This run uses the IHP SG13G2 PDK with a modified .lib file. The gates' delay, capacitance and power values were changed, so the results differ from those of the original IHP SG13G2. The other PDK files (.lef, .gds, wire RC) are unchanged.

[config.mk]
export PLATFORM = ihp-sg13g2
export DESIGN_NAME = uarch_trace_encoder
export DESIGN_NICKNAME = d
export VERILOG_FILES = /design/src/rtl/uarch_trace_pkg.sv /design/src/rtl/uarch_trace_fifo.sv /design/src/rtl/uarch_trace_encoder.sv
export SDC_FILE = /design/constraint.sdc
export NUM_CORES = 1
export LEC_CHECK = 0
export ABC_AREA = 1
export BUFFER_PORTS_ARGS = -buffer_cell sg13g2_buf_4
export CORE_MARGIN = 22
export CORE_UTILIZATION = 56
export CTS_BUF_LIST = sg13g2_buf_4 sg13g2_buf_8
export CTS_CLUSTER_SIZE = 5
export DETAILED_ROUTE_END_ITERATION = 8
export LIB_FILES = /design/modified/sg13g2_stdcell_typ_1p20V_25C.lib
export PLACE_DENSITY = 0.89
export SYNTH_ARGS = -nofsm -noshare
export SYNTH_HDL_FRONTEND = slang
export SYNTH_SLANG_ARGS = --single-unit
[constraint.sdc]
create_clock -name clk -period 2.8 [get_ports clk]
set_input_delay 0.14 -clock clk [delete_from_list [all_inputs] [get_ports clk]]
set_output_delay 0.14 -clock clk [all_outputs]
set_load 0.01 [all_outputs]
[src/rtl/uarch_trace_pkg.sv]
// Shared types for the pipeline trace encoder: event kinds, per-stage FSM states
// and a width helper used for index-sized fields.
package uarch_trace_pkg;

  typedef enum logic [1:0] {
    SINGLE = 2'd0,
    START  = 2'd1,
    END    = 2'd2,
    ABORT  = 2'd3
  } evt_kind_e;

  typedef enum logic {
    IDLE = 1'b0,
    BUSY = 1'b1
  } stage_state_e;

  // Index width that never collapses to zero bits for single-entry ranges.
  function automatic int idx_w(input int n);
    return (n > 1) ? $clog2(n) : 1;
  endfunction

endpackage

[src/rtl/uarch_trace_fifo.sv]
// Event queue: up to PORTS pre-compacted entries written per cycle, one popped.
// Entry i of push_data lands at write pointer + i; the caller never overfills.
module uarch_trace_fifo
  import uarch_trace_pkg::*;
#(
  parameter int WIDTH = 8,
  parameter int PORTS = 2,
  parameter int DEPTH = 8,
  localparam int CNT_W = $clog2(DEPTH) + 1,
  localparam int PTR_W = idx_w(DEPTH)
) (
  input  logic                        clk,
  input  logic                        rst_n,
  input  logic [CNT_W-1:0]            push_cnt,
  input  logic [PORTS-1:0][WIDTH-1:0] push_data,
  input  logic                        pop,
  output logic [WIDTH-1:0]            head,
  output logic                        valid,
  output logic [CNT_W-1:0]            count
);

  logic [WIDTH-1:0] mem [DEPTH];
  logic [PTR_W-1:0] wptr;
  logic [PTR_W-1:0] rptr;

  // DEPTH is a power of two, so the modulo reduces to a plain bit mask.
  function automatic logic [PTR_W-1:0] wrap(input int p);
    return PTR_W'(p % DEPTH);
  endfunction

  always_ff @(posedge clk) begin
    for (int i = 0; i < PORTS; i++) begin
      if (i < int'(push_cnt)) begin
        mem[wrap(int'(wptr) + i)] <= push_data[i];
      end
    end
  end

  always_ff @(posedge clk) begin
    if (!rst_n) begin
      wptr  <= '0;
      rptr  <= '0;
      count <= '0;
    end else begin
      wptr  <= wrap(int'(wptr) + int'(push_cnt));
      if (pop) begin
        rptr <= wrap(int'(rptr) + 1);
      end
      count <= count + push_cnt - CNT_W'(pop);
    end
  end

  assign valid = (count != '0);
  assign head  = valid ? mem[rptr] : '0;

endmodule

[src/rtl/uarch_trace_encoder.sv]
// Pipeline trace encoder: per-stage occupancy FSMs classify events, which are
// timestamped, compacted into a shared FIFO and streamed out over valid/ready.
module uarch_trace_encoder
  import uarch_trace_pkg::*;
#(
  parameter int NUM_STAGES = 2,
  parameter int PC_W       = 32,
  parameter int TS_W       = 16,
  parameter int FIFO_DEPTH = 8,
  parameter int DROP_W     = 8,
  localparam int SW        = idx_w(NUM_STAGES)
) (
  input  logic                       clk,
  input  logic                       rst_n,
  input  logic                       trace_en_i,
  input  logic [NUM_STAGES-1:0]      stage_active_i,
  input  logic [NUM_STAGES-1:0]      stage_done_i,
  input  logic [NUM_STAGES*PC_W-1:0] stage_pc_i,
  output logic                       evt_valid_o,
  input  logic                       evt_ready_i,
  output logic [SW-1:0]              evt_stage_o,
  output logic [1:0]                 evt_kind_o,
  output logic [PC_W-1:0]            evt_pc_o,
  output logic [TS_W-1:0]            evt_ts_o,
  output logic [DROP_W-1:0]          drop_cnt_o
);

  localparam int CNT_W = $clog2(FIFO_DEPTH) + 1;
  localparam int SUM_W = DROP_W + CNT_W;

  typedef struct packed {
    logic [SW-1:0]   stage;
    evt_kind_e       kind;
    logic [PC_W-1:0] pc;
    logic [TS_W-1:0] ts;
  } evt_t;

  localparam int EVT_W = $bits(evt_t);

  stage_state_e                          state     [NUM_STAGES];
  stage_state_e                          state_nxt [NUM_STAGES];
  evt_kind_e                             kind      [NUM_STAGES];
  logic [NUM_STAGES-1:0]                 emit;
  logic [TS_W-1:0]                       ts;
  logic [DROP_W-1:0]                     drop_cnt;
  logic [DROP_W-1:0]                     drop_nxt;
  logic [SUM_W-1:0]                      drop_sum;
  logic [CNT_W-1:0]                      fifo_count;
  logic [CNT_W-1:0]                      free;
  logic [CNT_W-1:0]                      n_wr;
  logic [CNT_W-1:0]                      n_drop;
  logic [NUM_STAGES-1:0][EVT_W-1:0]      wr_data;
  evt_t                                  cur;
  logic [EVT_W-1:0]                      head_raw;
  evt_t                                  head;
  logic                                  head_valid;
  logic                                  pop;

  always_comb begin
    for (int s = 0; s < NUM_STAGES; s++) begin
      emit[s]      = 1'b0;
      kind[s]      = SINGLE;
      state_nxt[s] = IDLE;
      if (trace_en_i) begin
        case (state[s])
          IDLE: begin
            if (stage_active_i[s]) begin
              emit[s]      = 1'b1;
              kind[s]      = stage_done_i[s] ? SINGLE : START;
              state_nxt[s] = stage_done_i[s] ? IDLE : BUSY;
            end
          end
          BUSY: begin
            if (!stage_active_i[s]) begin
              emit[s] = 1'b1;
              kind[s] = ABORT;
            end else if (stage_done_i[s]) begin
              emit[s] = 1'b1;
              kind[s] = END;
            end else begin
              state_nxt[s] = BUSY;
            end
          end
          default: state_nxt[s] = IDLE;
        endcase
      end
    end
  end

  // Free space is taken before this cycle's pop, so a full FIFO drops even when draining.
  always_comb begin
    free    = CNT_W'(FIFO_DEPTH) - fifo_count;
    n_wr    = '0;
    n_drop  = '0;
    wr_data = '0;
    cur     = '0;
    for (int s = 0; s < NUM_STAGES; s++) begin
      if (emit[s]) begin
        cur.stage = SW'(s);
        cur.kind  = kind[s];
        cur.pc    = stage_pc_i[s*PC_W +: PC_W];
        cur.ts    = ts;
        if (n_wr < free) begin
          for (int j = 0; j < NUM_STAGES; j++) begin
            if (CNT_W'(j) == n_wr) begin
              wr_data[j] = cur;
            end
          end
          n_wr = n_wr + CNT_W'(1);
        end else begin
          n_drop = n_drop + CNT_W'(1);
        end
      end
    end
  end

  always_comb begin
    drop_sum = SUM_W'(drop_cnt) + SUM_W'(n_drop);
    drop_nxt = (drop_sum > SUM_W'({DROP_W{1'b1}})) ? '1 : drop_sum[DROP_W-1:0];
  end

  always_ff @(posedge clk) begin
    if (!rst_n) begin
      ts       <= '0;
      drop_cnt <= '0;
      for (int s = 0; s < NUM_STAGES; s++) begin
        state[s] <= IDLE;
      end
    end else begin
      ts       <= ts + TS_W'(1);
      drop_cnt <= drop_nxt;
      for (int s = 0; s < NUM_STAGES; s++) begin
        state[s] <= state_nxt[s];
      end
    end
  end

  uarch_trace_fifo #(
    .WIDTH (EVT_W),
    .PORTS (NUM_STAGES),
    .DEPTH (FIFO_DEPTH)
  ) u_fifo (
    .clk       (clk),
    .rst_n     (rst_n),
    .push_cnt  (n_wr),
    .push_data (wr_data),
    .pop       (pop),
    .head      (head_raw),
    .valid     (head_valid),
    .count     (fifo_count)
  );

  assign pop         = head_valid & evt_ready_i;
  assign head        = head_raw;
  assign evt_valid_o = head_valid;
  assign evt_stage_o = head.stage;
  assign evt_kind_o  = head.kind;
  assign evt_pc_o    = head.pc;
  assign evt_ts_o    = head.ts;
  assign drop_cnt_o  = drop_cnt;

endmodule

[ihp-sg13g2_excerpts/config.mk]
# Excerpt of ihp-sg13g2/config.mk
# The design's config.mk overrides what is set with ?=.
export DONT_USE_CELLS += \
sg13g2_lgcp_1 \
sg13g2_sighold \
sg13g2_slgcp_1 \
sg13g2_dfrbp_2
export IO_PLACER_V ?= Metal2
export IO_PLACER_H ?= Metal3
export MIN_ROUTING_LAYER    ?= Metal2
export MAX_ROUTING_LAYER    ?= Metal5
[ihp-sg13g2_excerpts/tech.lef]
# Excerpt of ihp-sg13g2/lef/sg13g2_tech.lef
LAYER Metal2
  TYPE ROUTING ;
  DIRECTION VERTICAL ;
  PITCH 0.48 ;
  WIDTH 0.20 ;
END Metal2
LAYER Metal3
  TYPE ROUTING ;
  DIRECTION HORIZONTAL ;
  PITCH 0.42 ;
  WIDTH 0.20 ;
END Metal3
LAYER Metal4
  TYPE ROUTING ;
  DIRECTION VERTICAL ;
  PITCH 0.48 ;
  WIDTH 0.20 ;
END Metal4
LAYER Metal5
  TYPE ROUTING ;
  DIRECTION HORIZONTAL ;
  PITCH 0.42 ;
  WIDTH 0.20 ;
END Metal5
# Excerpt of ihp-sg13g2/lef/sg13g2_stdcell.lef
SITE CoreSite
  CLASS CORE ;
  SIZE 0.48 BY 3.78 ;
END CoreSite
[ihp-sg13g2_excerpts/setRC.tcl]
# Excerpt of ihp-sg13g2/setRC.tcl
# kohm/um and pF/um, for estimates until the routed wires are extracted.
set_layer_rc -layer Metal2 -resistance 2.53519E-03 -capacitance 1.69121E-04
set_layer_rc -layer Metal3 -resistance 1.54329E-03 -capacitance 1.82832E-04
set_layer_rc -layer Metal4 -resistance 6.31424E-04 -capacitance 1.66454E-04
set_layer_rc -layer Metal5 -resistance 6.84051E-04 -capacitance 8.57431E-05
set_wire_rc -signal -resistance 2.07259E-03 -capacitance 1.73072E-04
set_wire_rc -clock -resistance 2.48603E-03 -capacitance 1.44812E-04
[ihp-sg13g2_excerpts/modified/cells.lib]
/* modified .lib: these are not the original PDK's values */
/* An excerpt, not the whole library; the values are the modified ones that the flow read. It holds,
   for a selection of cell families, the type with the most instances after synthesis (run 1). Some
   cells of the worst setup path after synthesis (run 1) are included. Some of that path's arcs have
   their delay table, with only the index points near the path's slews and loads. Of an arc's
   conditions, only those that set its delay on the path are kept. The other tables are samples, cut
   to their first index points. Everything else is left out. */
/* /design/modified/sg13g2_stdcell_typ_1p20V_25C.lib (modified) */
library (sg13g2_stdcell_typ_1p20V_25C) {
  delay_model : table_lookup;
  capacitive_load_unit (1,pf);
  leakage_power_unit : "1pW";
  time_unit : "1ns";
  voltage_unit : "1V";
  input_threshold_pct_fall : 50;
  input_threshold_pct_rise : 50;
  nom_voltage : 1.2;
  output_threshold_pct_fall : 50;
  output_threshold_pct_rise : 50;
  slew_lower_threshold_pct_fall : 20;
  slew_lower_threshold_pct_rise : 20;
  slew_upper_threshold_pct_fall : 80;
  slew_upper_threshold_pct_rise : 80;
  power_lut_template (POWER_7x7ds1) {
    variable_1 : input_transition_time;
    variable_2 : total_output_net_capacitance;
  }
  lu_table_template (TIMING_DELAY_7x7ds1) {
    variable_1 : input_net_transition;
    variable_2 : total_output_net_capacitance;
  }
  power_lut_template (passive_POWER_7x1ds1) {
    variable_1 : input_transition_time;
  }
  cell (sg13g2_a21oi_1) {
    area : 9.072;
    cell_leakage_power : 57.2385;
    pin (Y) {
      direction : "output";
      function : "!((A1*A2)+B1)";
      timing () {
        related_pin : "B1";
        timing_sense : negative_unate;
        timing_type : combinational;
        when : "(A1 * !A2)";
        cell_rise (TIMING_DELAY_7x7ds1) {
          index_1 ("0.0186, 0.0966, 0.174");
          index_2 ("0.001, 0.0234, 0.039");
          values ( \
            "0.0849635, 0.341533, 0.515443", \
            "0.13723, 0.409188, 0.583574", \
            "0.169081, 0.473708, 0.649912" \
          );
        }
      }
    }
    pin (A1) {
      direction : "input";
      capacitance : 0.00355643;
    }
    pin (A2) {
      direction : "input";
      capacitance : 0.0035984;
    }
    pin (B1) {
      direction : "input";
      capacitance : 0.00339638;
    }
  }
  cell (sg13g2_and2_1) {
    area : 9.072;
    cell_leakage_power : 97.7031;
    pin (X) {
      direction : "output";
      function : "(A*B)";
      timing () {
        related_pin : "A";
        timing_sense : positive_unate;
        timing_type : combinational;
        cell_rise (TIMING_DELAY_7x7ds1) {
          index_1 ("0.0186, 0.0966, 0.174");
          index_2 ("0.001, 0.0234, 0.039");
          values ( \
            "0.113369, 0.23099, 0.305722", \
            "0.168413, 0.287699, 0.362301", \
            "0.204535, 0.325233, 0.400222" \
          );
        }
      }
    }
    pin (A) {
      direction : "input";
      capacitance : 0.00205947;
    }
    pin (B) {
      direction : "input";
      capacitance : 0.00205426;
    }
  }
  cell (sg13g2_buf_1) {
    area : 7.2576;
    cell_leakage_power : 103.698;
    pin (X) {
      direction : "output";
      function : "A";
    }
    pin (A) {
      direction : "input";
      capacitance : 0.00219549;
    }
  }
  cell (sg13g2_buf_8) {
    area : 23.5872;
    pin (X) {
      direction : "output";
      function : "A";
      timing () {
        related_pin : "A";
        timing_sense : positive_unate;
        timing_type : combinational;
        cell_rise (TIMING_DELAY_7x7ds1) {
          index_1 ("0.0186, 0.0966, 0.174");
          index_2 ("0.001, 0.1872");
          values ( \
            "0.0972145, 0.223957", \
            "0.163001, 0.291789", \
            "0.2058, 0.338005" \
          );
        }
      }
    }
    pin (A) {
      direction : "input";
      capacitance : 0.00830881;
    }
  }
  cell (sg13g2_dfrbpq_1) {
    area : 48.9888;
    cell_leakage_power : 326.73;
    pin (Q) {
      direction : "output";
      function : "IQ";
      timing () {
        related_pin : "CLK";
        timing_sense : non_unate;
        timing_type : rising_edge;
        cell_rise (TIMING_DELAY_7x7ds1) {
          index_1 ("0.0186, 0.0966, 0.174");
          index_2 ("0.001, 0.0234");
          values ( \
            "0.246973, 0.350058", \
            "0.306335, 0.410329", \
            "0.346892, 0.450695" \
          );
        }
      }
    }
    pin (CLK) {
      direction : "input";
      capacitance : 0.00307434;
      internal_power () {
        rise_power (passive_POWER_7x1ds1) {
          index_1 ("0.0186, 0.0966");
          values ( \
            "0.00817463, 0.00788877" \
          );
        }
      }
    }
    pin (D) {
      direction : "input";
      capacitance : 0.00157578;
    }
    pin (RESET_B) {
      direction : "input";
      capacitance : 0.00564619;
    }
    ff (IQ,IQN) {
      clear : "RESET_B'";
      clocked_on : "CLK";
      next_state : "D";
    }
  }
  cell (sg13g2_inv_1) {
    area : 5.4432;
    cell_leakage_power : 62.3732;
    pin (Y) {
      direction : "output";
      function : "!(A)";
    }
    pin (A) {
      direction : "input";
      capacitance : 0.00240866;
    }
  }
  cell (sg13g2_inv_4) {
    area : 10.8864;
    pin (Y) {
      direction : "output";
      function : "!(A)";
      timing () {
        related_pin : "A";
        timing_sense : negative_unate;
        timing_type : combinational;
        cell_rise (TIMING_DELAY_7x7ds1) {
          index_1 ("0.0966, 0.174, 0.3294");
          index_2 ("0.001, 0.0936");
          values ( \
            "0.0360366, 0.147116", \
            "0.0440462, 0.185994", \
            "0.0533072, 0.246144" \
          );
        }
      }
    }
    pin (A) {
      direction : "input";
      capacitance : 0.00942572;
    }
  }
  cell (sg13g2_mux2_1) {
    area : 18.144;
    cell_leakage_power : 133.023;
    pin (X) {
      direction : "output";
      function : "(!S*A0)+(S*A1)";
      timing () {
        related_pin : "A0";
        timing_sense : positive_unate;
        timing_type : combinational;
        cell_rise (TIMING_DELAY_7x7ds1) {
          index_1 ("0.0186, 0.0966");
          index_2 ("0.001, 0.0234");
          values ( \
            "0.118977, 0.225328", \
            "0.172459, 0.279311" \
          );
        }
      }
    }
    pin (A0) {
      direction : "input";
      capacitance : 0.00233566;
    }
    pin (A1) {
      direction : "input";
      capacitance : 0.00242307;
    }
    pin (S) {
      direction : "input";
      capacitance : 0.00424226;
    }
  }
  cell (sg13g2_nand2_1) {
    area : 7.2576;
    cell_leakage_power : 41.4353;
    pin (Y) {
      direction : "output";
      function : "!(A*B)";
      internal_power () {
        related_pin : "B";
        rise_power (POWER_7x7ds1) {
          index_1 ("0.0186, 0.0966, 0.174");
          index_2 ("0.001, 0.0234");
          values ( \
            "0.00132352, 0.00142363", \
            "0.00122002, 0.00133127", \
            "0.00129895, 0.00128942" \
          );
        }
      }
    }
    pin (A) {
      direction : "input";
      capacitance : 0.00337654;
    }
    pin (B) {
      direction : "input";
      capacitance : 0.0034844;
    }
  }
  cell (sg13g2_nand2_2) {
    area : 10.8864;
    pin (Y) {
      direction : "output";
      function : "!(A*B)";
      timing () {
        related_pin : "B";
        timing_sense : negative_unate;
        timing_type : combinational;
        cell_fall (TIMING_DELAY_7x7ds1) {
          index_1 ("0.0186, 0.0966");
          index_2 ("0.001, 0.0468, 0.078");
          values ( \
            "0.0499743, 0.198446, 0.297519", \
            "0.0854597, 0.253528, 0.353668" \
          );
        }
      }
    }
    pin (A) {
      direction : "input";
      capacitance : 0.0065422;
    }
    pin (B) {
      direction : "input";
      capacitance : 0.00668436;
    }
  }
  cell (sg13g2_nor2_1) {
    area : 7.2576;
    cell_leakage_power : 64.6803;
    pin (Y) {
      direction : "output";
      function : "!(A+B)";
    }
    pin (A) {
      direction : "input";
      capacitance : 0.00352719;
    }
    pin (B) {
      direction : "input";
      capacitance : 0.00338611;
    }
  }
  cell (sg13g2_nor2_2) {
    area : 10.8864;
    pin (Y) {
      direction : "output";
      function : "!(A+B)";
      timing () {
        related_pin : "A";
        timing_sense : negative_unate;
        timing_type : combinational;
        cell_rise (TIMING_DELAY_7x7ds1) {
          index_1 ("0.0186, 0.0966");
          index_2 ("0.001, 0.0234");
          values ( \
            "0.0531827, 0.143374", \
            "0.0846829, 0.184812" \
          );
        }
      }
    }
    pin (A) {
      direction : "input";
      capacitance : 0.00673185;
    }
    pin (B) {
      direction : "input";
      capacitance : 0.00650101;
    }
  }
  cell (sg13g2_o21ai_1) {
    area : 9.072;
    cell_leakage_power : 126.64;
    pin (Y) {
      direction : "output";
      function : "!((A1+A2)*B1)";
      timing () {
        related_pin : "A1";
        timing_sense : negative_unate;
        timing_type : combinational;
        cell_rise (TIMING_DELAY_7x7ds1) {
          index_1 ("0.0186, 0.0966");
          index_2 ("0.001, 0.0234");
          values ( \
            "0.121652, 0.407001", \
            "0.173534, 0.465978" \
          );
        }
      }
      internal_power () {
        related_pin : "B1";
        rise_power (POWER_7x7ds1) {
          index_1 ("0.0186, 0.0966, 0.174");
          index_2 ("0.001, 0.0234");
          values ( \
            "0.0012083, 0.00157471", \
            "0.00109887, 0.00140631", \
            "0.00120466, 0.00130311" \
          );
        }
      }
    }
    pin (A1) {
      direction : "input";
      capacitance : 0.0030344;
    }
    pin (A2) {
      direction : "input";
      capacitance : 0.00300654;
    }
    pin (B1) {
      direction : "input";
      capacitance : 0.00288867;
    }
  }
  cell (sg13g2_or2_1) {
    area : 9.072;
    cell_leakage_power : 54.0006;
    pin (X) {
      direction : "output";
      function : "(A+B)";
      timing () {
        related_pin : "A";
        timing_sense : positive_unate;
        timing_type : combinational;
        cell_rise (TIMING_DELAY_7x7ds1) {
          index_1 ("0.0186, 0.0966");
          index_2 ("0.001, 0.0234");
          values ( \
            "0.057494, 0.124788", \
            "0.095401, 0.163229" \
          );
        }
      }
    }
    pin (A) {
      direction : "input";
      capacitance : 0.00199969;
    }
    pin (B) {
      direction : "input";
      capacitance : 0.00186067;
    }
  }
  cell (sg13g2_tiehi) {
    area : 7.2576;
    cell_leakage_power : 58.0661;
    pin (L_HI) {
      direction : "output";
      function : "1";
    }
  }
  cell (sg13g2_xnor2_1) {
    area : 14.5152;
    cell_leakage_power : 171.395;
    pin (Y) {
      direction : "output";
      function : "!(A^B)";
      timing () {
        related_pin : "A";
        timing_sense : non_unate;
        timing_type : combinational;
        cell_rise (TIMING_DELAY_7x7ds1) {
          index_1 ("0.0186, 0.0966, 0.174");
          index_2 ("0.001, 0.0234");
          values ( \
            "0.0549401, 0.188279", \
            "0.0827572, 0.220769", \
            "0.100038, 0.248831" \
          );
        }
      }
    }
    pin (A) {
      direction : "input";
      capacitance : 0.00573423;
    }
    pin (B) {
      direction : "input";
      capacitance : 0.00519008;
    }
  }
}
The following results are with the modified .lib, not the original.
# [Cells and area after synthesis (run 1), for the excerpt's cell types]
[synth_cell_usage] cell="nand2_1" n=573 total_area_um2=4158.6
[synth_cell_usage] cell="o21ai_1" n=559 total_area_um2=5071.2
[synth_cell_usage] cell="dfrbpq_1" n=447 total_area_um2=21898.0
[synth_cell_usage] cell="inv_1" n=342 total_area_um2=1861.6
[synth_cell_usage] cell="a21oi_1" n=327 total_area_um2=2966.5
[synth_cell_usage] cell="buf_1" n=184 total_area_um2=1335.4
[synth_cell_usage] cell="nor2_1" n=97 total_area_um2=704.0
[synth_cell_usage] cell="buf_8" n=19 total_area_um2=448.2
[synth_cell_usage] cell="mux2_1" n=16 total_area_um2=290.3
[synth_cell_usage] cell="nand2_2" n=13 total_area_um2=141.5
[synth_cell_usage] cell="xnor2_1" n=10 total_area_um2=145.2
[synth_cell_usage] cell="nor2_2" n=7 total_area_um2=76.2
[synth_cell_usage] cell="inv_4" n=3 total_area_um2=32.7
[synth_cell_usage] cell="and2_1" n=1 total_area_um2=9.1
[synth_cell_usage] cell="or2_1" n=1 total_area_um2=9.1
[synth_cell_usage] cell="tiehi" n=1 total_area_um2=7.3
[synth_cell_usage] cell="other types (16)" n=541 total_area_um2=6024.8
[synth_cell_usage] cell="total" n=3141 total_area_um2=45179.5

# [Worst setup path after synthesis (run 1), arc by arc]
# OpenSTA, ideal clock, no wires.
[synth_path_start] path_kind="flip-flop to flip-flop" launch_clk_at_ns=0.0000
[synth_path_arcs] cell="dfrbpq_1" pins="CLK -> Q" edges="rise -> rise" input_slew_ns=0.0000 output_load_pF=0.0084 cell_delay_ns=0.2670
[synth_path_arcs] cell="buf_8" pins="A -> X" edges="rise -> rise" input_slew_ns=0.0723 output_load_pF=0.0235 cell_delay_ns=0.1580
[synth_path_arcs] cell="nand2_2" pins="B -> Y" edges="rise -> fall" input_slew_ns=0.0481 output_load_pF=0.0068 cell_delay_ns=0.0831
[synth_path_arcs] cell="nor2_2" pins="A -> Y" edges="fall -> rise" input_slew_ns=0.0525 output_load_pF=0.0111 cell_delay_ns=0.1096
[synth_path_arcs] cell="or2_1" pins="A -> X" edges="rise -> rise" input_slew_ns=0.0928 output_load_pF=0.0101 cell_delay_ns=0.1210
[synth_path_arcs] cell="nand2_2" pins="A -> Y" edges="rise -> fall" input_slew_ns=0.0546 output_load_pF=0.0087 cell_delay_ns=0.0833
[synth_path_arcs] cell="nor2_2" pins="B -> Y" edges="fall -> rise" input_slew_ns=0.0691 output_load_pF=0.0137 cell_delay_ns=0.1188
[synth_path_arcs] cell="nand2_2" pins="A -> Y" edges="rise -> fall" input_slew_ns=0.1092 output_load_pF=0.0272 cell_delay_ns=0.1819
[synth_path_arcs] cell="inv_4" pins="A -> Y" edges="fall -> rise" input_slew_ns=0.1526 output_load_pF=0.0240 cell_delay_ns=0.0750
[synth_path_arcs] cell="nand2_1" pins="A -> Y" edges="rise -> fall" input_slew_ns=0.0620 output_load_pF=0.0034 cell_delay_ns=0.0807
[synth_path_arcs] cell="buf_4" pins="A -> X" edges="fall -> fall" input_slew_ns=0.0800 output_load_pF=0.0282 cell_delay_ns=0.1930
[synth_path_arcs] cell="inv_2" pins="A -> Y" edges="fall -> rise" input_slew_ns=0.0659 output_load_pF=0.0084 cell_delay_ns=0.0474
[synth_path_arcs] cell="buf_8" pins="A -> X" edges="rise -> rise" input_slew_ns=0.0386 output_load_pF=0.0258 cell_delay_ns=0.1311
[synth_path_arcs] cell="nor2_1" pins="B -> Y" edges="rise -> fall" input_slew_ns=0.0474 output_load_pF=0.0034 cell_delay_ns=0.0492
[synth_path_arcs] cell="buf_4" pins="A -> X" edges="fall -> fall" input_slew_ns=0.0466 output_load_pF=0.0176 cell_delay_ns=0.1520
[synth_path_arcs] cell="buf_8" pins="A -> X" edges="fall -> fall" input_slew_ns=0.0510 output_load_pF=0.0354 cell_delay_ns=0.1578
[synth_path_arcs] cell="buf_8" pins="A -> X" edges="fall -> fall" input_slew_ns=0.0518 output_load_pF=0.0332 cell_delay_ns=0.1571
[synth_path_arcs] cell="a21oi_1" pins="B1 -> Y" edges="fall -> rise" input_slew_ns=0.0504 output_load_pF=0.0036 cell_delay_ns=0.1372
[synth_path_arcs] cell="a22oi_1" pins="B2 -> Y" edges="rise -> fall" input_slew_ns=0.1259 output_load_pF=0.0016 cell_delay_ns=0.1313
[synth_capture] t_arrival_ns=2.4345 required_ns=2.5617 slack_ns=0.1272

The following results are with the modified .lib, not the original.
==> results of run 1 <==
[worst min-delay path by stage]
| stage | from | endpoint | slack (ns) |
|---|---|---|---|
| after floorplan | stage_done_i[0] | state[0][0] | 0.24 |
| after global placement | stage_done_i[1] | state[0][1] | 0.39 |
| after detailed placement | stage_done_i[0] | state[0][0] | 0.39 |
| after CTS | stage_pc_i[22] | u_fifo.mem[2][38] | 0.008 |
| after global routing | stage_pc_i[20] | u_fifo.mem[2][36] | 0.12 |
| final | stage_pc_i[20] | u_fifo.mem[2][36] | 0.15 |
[sequential cells by signal, indices dropped and copies added (netlist names), named ones only]
name and cells:
u_fifo.mem 408, ts 16, drop_cnt_o 8, u_fifo.count 4, u_fifo.rptr 3, u_fifo.wptr 3, state 2
[worst reg2reg max path, stage by stage (launching register included)]
cell and delay, ns:
dfrbpq_2 0.37, nor3_2 0.11, nand2_2 0.10, buf_1 0.24, nand2_2 0.22, nor2_2 0.19, nand2_2 0.21, buf_8 0.24
buf_16 0.15, o21ai_1 0.16, nand2_2 0.26, nor2_2 0.30, inv_8 0.13, buf_16 0.23, buf_16 0.20, o21ai_1 0.45
[cell families (layout without fill, tap and decap cells)]
logic type | after synthesis | count (layout) | synth area share (%)
and+or+nand+nor | 764 | 764 | 13.0
muxes | 16 | 16 | 0.643
other | 1 | 447 | 0.0161
buffers and inverters | 703 | 1499 | 12.0
AOI/OAI and AO/OA | 1196 | 1196 | 25.4
DFF | 447 | 447 | 48.5
xor gates and xnor gates | 14 | 14 | 0.450
[routing by layer]
layer	routed length, um	GRT usage [%]	vias up
Metal3	79400	22.9	6073
Metal5	6960	0.159	-
Metal2	75000	41.5	16120
Metal1	-	-	12833
Metal4	56300	5.62	1070
[Yosys cell counts]
library cell / n / area (sq um)
nor4_1: 2 / 21.8
buf_1: 184 / 1340
xnor2_1: 10 / 145
a21oi_1: 327 / 2970
a21o_1: 46 / 584
buf_4: 61 / 885
inv_4: 3 / 32.7
nor2b_1: 10 / 90.7
nor2_2: 7 / 76.2
inv_1: 342 / 1860
nand4_1: 1 / 10.9
and2_1: 1 / 9.07
nor2_1: 97 / 704
buf_2: 80 / 726
a221oi_1: 2 / 29.0
buf_8: 19 / 448
xor2_1: 4 / 58.1
o21ai_1: 559 / 5070
mux2_1: 16 / 290
nand2_1: 573 / 4160
nand2_2: 13 / 142
or2_1: 1 / 9.07
nand2b_1: 1 / 9.07
a22oi_1: 262 / 2840
tiehi: 1 / 7.26
buf_16: 1 / 45.4
nor3_1: 32 / 290
nor2b_2: 18 / 229
dfrbpq_1: 447 / 21900
inv_2: 13 / 94.3
nand3_1: 3 / 27.2
nor3_2: 5 / 81.6
[per-stage QoR]
step | setup TNS [ns] | area, sq um | cells
after floorplan | 0 | 48400 | 3587
after global placement | -8.21 | 52900 | 3881
after detailed placement | -24.48 | 52900 | 3884
after CTS | -15.66 | 59100 | 4085
after global routing | -312.81 | 69500 | 4383
final | -269.61 | 69500 | 4383
[final cells by class]
| class | instances | share of cell area [%] |
|---|---|---|
| tie | 447 | 4.67 |
| sequential | 447 | 31.6 |
| inverter | 358 | 3.05 |
| clock buffer | 113 | 3.84 |
| clock inverter | 1 | 0.0157 |
| timing repair buffer | 1027 | 28.8 |
| multi-input combinational | 1990 | 28.0 |
[power by group through the flow]
| stage | logic, mW | clock network, mW | registers (mW) |
|---|---|---|---|
| after floorplan | 2.44 | 0 | 8.01 |
| final | 7.45 | 5.41 | 8.45 |
| after global placement | 4.10 | 0 | 8.09 |
| after detailed placement | 4.26 | 0 | 8.14 |
| after CTS | 4.85 | 4.79 | 8.07 |
| after global routing | 7.56 | 5.48 | 8.45 |
[what timing repair did]
item / in CTS / in global routing
endpoints found under the hold margin: 247 / 3
gates cloned: 0 / 0
hold buffers: 39 / 3
pin swaps: 107 / 377
gates resized for setup: 323 / 914
setup buffers: 48 / 319
endpoints found under the setup margin: 376 / 464
==> impl_metrics.ini, run 1 <==
[critical_path]
rr_startpoint = u_fifo.count[2]
path_buf_inv = 6
critPathLaunchType = flop
rrSetupSlack_ns = -1.17
crit_cells = 15
critPathSlowestCell = o21ai_1
crit_chain = nor3_2 > nand2_2 > buf_1 > nand2_2 > nor2_2 > nand2_2 > buf_8 > buf_16 > o21ai_1 > nand2_2 > nor2_2 > inv_8 > buf_16 > buf_16 > o21ai_1
crit_end = u_fifo.mem[3][25]
worst-setup-path-type = flop to flop
r2r_cells = 15
slowest_delay_ns = 0.45
startpoint = u_fifo.count[2]
rr_endpoint = u_fifo.mem[3][25]
arrival_ns = 4.28
crit_required_ns = 3.12
cpLargestDelayFamily = simple AND/OR/NAND/NOR gates
end_kind = flop
critPathMaxFanout = 8
critPathMostFrequentCell = nand2_2

[timing]
setup_viol = 478
fin_ws_ns = -1.17
finalMaxSlewViolations = 0
min_period_over_period_pct = 142
worstMarginPinSlew_ns = 0.583
max_freq_ghz = 0.252
fin_skew_ns = 0.0402
hold_ws_ns = 0.147
final-hold-violation-count = 0
drv_fanout = 1
relSlewSlack_pct = 76.7
rsz0062_at_grt = yes
period_needed_ns = 3.97

[cells_and_area]
fill_cells = 1431
regArea_sq_um = 21900
mostFrequentLayoutCell = o21ai_1
fin_util_pct = 87.5
multi_input_area_sq_um = 19500
layout_common_cells = 559 x o21ai_1, 447 x tiehi, 445 x nand2_1
layout-drive-gt1-share_pct = 26.8
nets = 4450
area_growth_pct = 53.7
antenna_cells = 0

[routing]
wirelength_um = 218000
ant_nets = 0
first_iter_violations = 6473
drt_first_pass_iters = 8
vias = 36096
drc = 0
avgRoutedWirePerCell_um = 49.7
viasPerCell = 8.24

[pwr]
pwr-share-seq_pct = 39.7
power_switching_mw = 7.91
p_leak_nw = 1430
p_int_mw = 13.4
powerDensity_nw_per_um2 = 307
p_clk_share_pct = 25.4
power_mw = 21.3
combPwrFrac_pct = 35.0
ir_drop_mv = 13.4
switching_share_pct = 37.1

[clocking]
clkTransAtPathRegs_ns = 0.06
clk_latency_ns = 0.75
cts_max_path_buffers = 3
clockRootBuffer = buf_8
htreeDepth = 4
numCtsBuffers = 107
clock_sinks = 447
cts_tree = built

[global_routing]
track_usage_pct = 16.9
grt_pass1_vias = 27392
antenna_found_initial = 0
grt_pass1_wl_um = 212000
grt.overflow.total = 0
grt_max_degree = 17

[synth]
ys_warn_count = 1
avgSynthCellArea_sq_um = 14.4
yosysSeqAreaShare_pct = 48.5
post_synth_num_cell_types = 32
synth-seq-cells = 447
syn_area_sq_um = 45200
synthCells = 3141

[floorplanning]
die_y_um = 328
std_cell_rows = 74
die_x_um = 328
core_area_sq_um = 79400
ios = 132
start_util_pct = 56.9
die-area_sq_um = 108000
n_tap_cell = 0

[outcome]
violations = max-fanout violations, negative setup slack
outcome = complete, but fails checks

[hold_path]
holdCritPathClass = input pin to flop
hold_depth = 5

[placement]
routabilityCongestion = 0.511
dp_slack_ns = -0.385
port-buffer-count = 131
dp.final_hpwl_um = 82200

[flow_run]
cap_viol_max_count = 0
(Power assumes the default switching activity.)
==> run 2: changes to the inputs <==
- SETUP_SLACK_MARGIN: default -> 0.05
The following results are with the modified .lib, not the original.
==> impl_metrics.ini, run 2 (synthesis results as in run 1) <==
[outcome]
outcome = complete, but fails checks
violations = max-fanout violations, negative setup slack

[clocking]
clockRootBuffer = buf_8
clk_latency_ns = 0.76
cts_max_path_buffers = 3
htreeDepth = 4
clock_sinks = 447
cts_tree = built
numCtsBuffers = 107
clkTransAtPathRegs_ns = 0.07

[routing]
vias = 36163
avgRoutedWirePerCell_um = 50.7
viasPerCell = 8.31
drt_first_pass_iters = 9
first_iter_violations = 6586
wirelength_um = 221000
drc = 0
ant_nets = 0

[global_routing]
grt_pass1_wl_um = 215000
grt_max_degree = 17
antenna_found_initial = 0
track_usage_pct = 17.1
grt_pass1_vias = 27788
grt.overflow.total = 0

[floorplanning]
die_x_um = 328
die-area_sq_um = 108000
core_area_sq_um = 79400
ios = 132
die_y_um = 328
start_util_pct = 56.9
n_tap_cell = 0
std_cell_rows = 74

[critical_path]
crit_required_ns = 2.66
r2r_cells = 14
worst-setup-path-type = flop to primary output
arrival_ns = 3.81
end_kind = primary output
critPathLaunchType = flop
critPathMaxFanout = 8

[pwr]
powerDensity_nw_per_um2 = 306
power_mw = 21.3
ir_drop_mv = 9.27
p_leak_nw = 1430

[flow_run]
cap_viol_max_count = 0

[placement]
routabilityCongestion = 0.511
placedCellCount = 3884
port-buffer-count = 131
place_area_sq_um = 52900
dp.final_hpwl_um = 82200
dp_slack_ns = -0.385

[cells_and_area]
nets = 4421
top_register = u_fifo.mem
layout-drive-gt1-share_pct = 27.9
mostFrequentLayoutCell = o21ai_1
fin_util_pct = 87.8
fill_cells = 1398
final_area_sq_um = 69600
finalNonFillerCells = 4354
largest_reg_flops = 408
antenna_cells = 0
area_growth_pct = 54.1
layout_common_cells = 559 x o21ai_1, 447 x tiehi, 438 x nand2_1, 438 x dfrbpq_1, 362 x buf_8

[timing]
worstMarginPinSlew_ns = 0.603
final-hold-violation-count = 0
hold_ws_ns = 0.0952
finalMaxSlewViolations = 0
min_period_over_period_pct = 141
fin_ws_ns = -1.15
drv_fanout = 1
max_freq_ghz = 0.253
setup_tns_ns = -186.81
relSlewSlack_pct = 75.9
fin_skew_ns = 0.0435
rsz0062_at_grt = yes
setup_viol = 477
period_needed_ns = 3.95

[hold_path]
holdCritPathClass = input pin to flop
hold_depth = 5
## run 2: worst max-delay path: stages, from the launching register on
cell and delay [ns]:
dfrbpq_2 0.42, inv_4 0.14, buf_8 0.24, buf_8 0.20, buf_1 0.36, a21oi_1 0.54
a22oi_1 0.42, a21oi_1 0.39, buf_4 0.33
## run 2: report_power, final
part / internal [mW] / switching, mW
Combinational: 2.80 / 4.64
Clock: 2.88 / 2.54
Sequential: 7.69 / 0.767
Total: 13.4 / 7.94
## run 2: layout make-up
type	count	area, sq um	share of cell area (%)
Tie cell	447	3240	4.66
Clock inverter	1	10.9	0.0156
Multi-Input combinational cell	1990	19600	28.2
Timing Repair Buffer	998	20100	28.8
Clock buffer	113	2670	3.83
Sequential cell	447	21900	31.5
Inverter	358	2120	3.04
## run 2: worst paths after layout
kind,start,end,slack (ns)
max,flop,evt_pc_o[9],-1.15
min,stage_pc_i[23],u_fifo.mem[2][39],0.1
max reg2reg,u_fifo.count[0],u_fifo.mem[6][37],-0.82
min reg2reg,u_fifo.mem[4][12],u_fifo.mem[4][12],0.53
## run 2: what timing repair did
item,4_1_cts,5_1_grt
hold buffers,39,0
setup buffers,56,288
setup endpoints to repair,418,464
resized for setup,366,938
endpoints found under the hold margin,247,0
pin swaps,115,346
## run 2: layer usage
layer / up-vias / GRT usage (%) / routed length [um] / share of wire (%)
Metal5: - / 0.130 / 6460 / 2.9
Metal3: 6171 / 23.5 / 82000 / 37
Metal2: 16146 / 41.8 / 74600 / 34
Metal1: 12791 / - / - / -
Metal4: 1055 / 5.63 / 57600 / 26
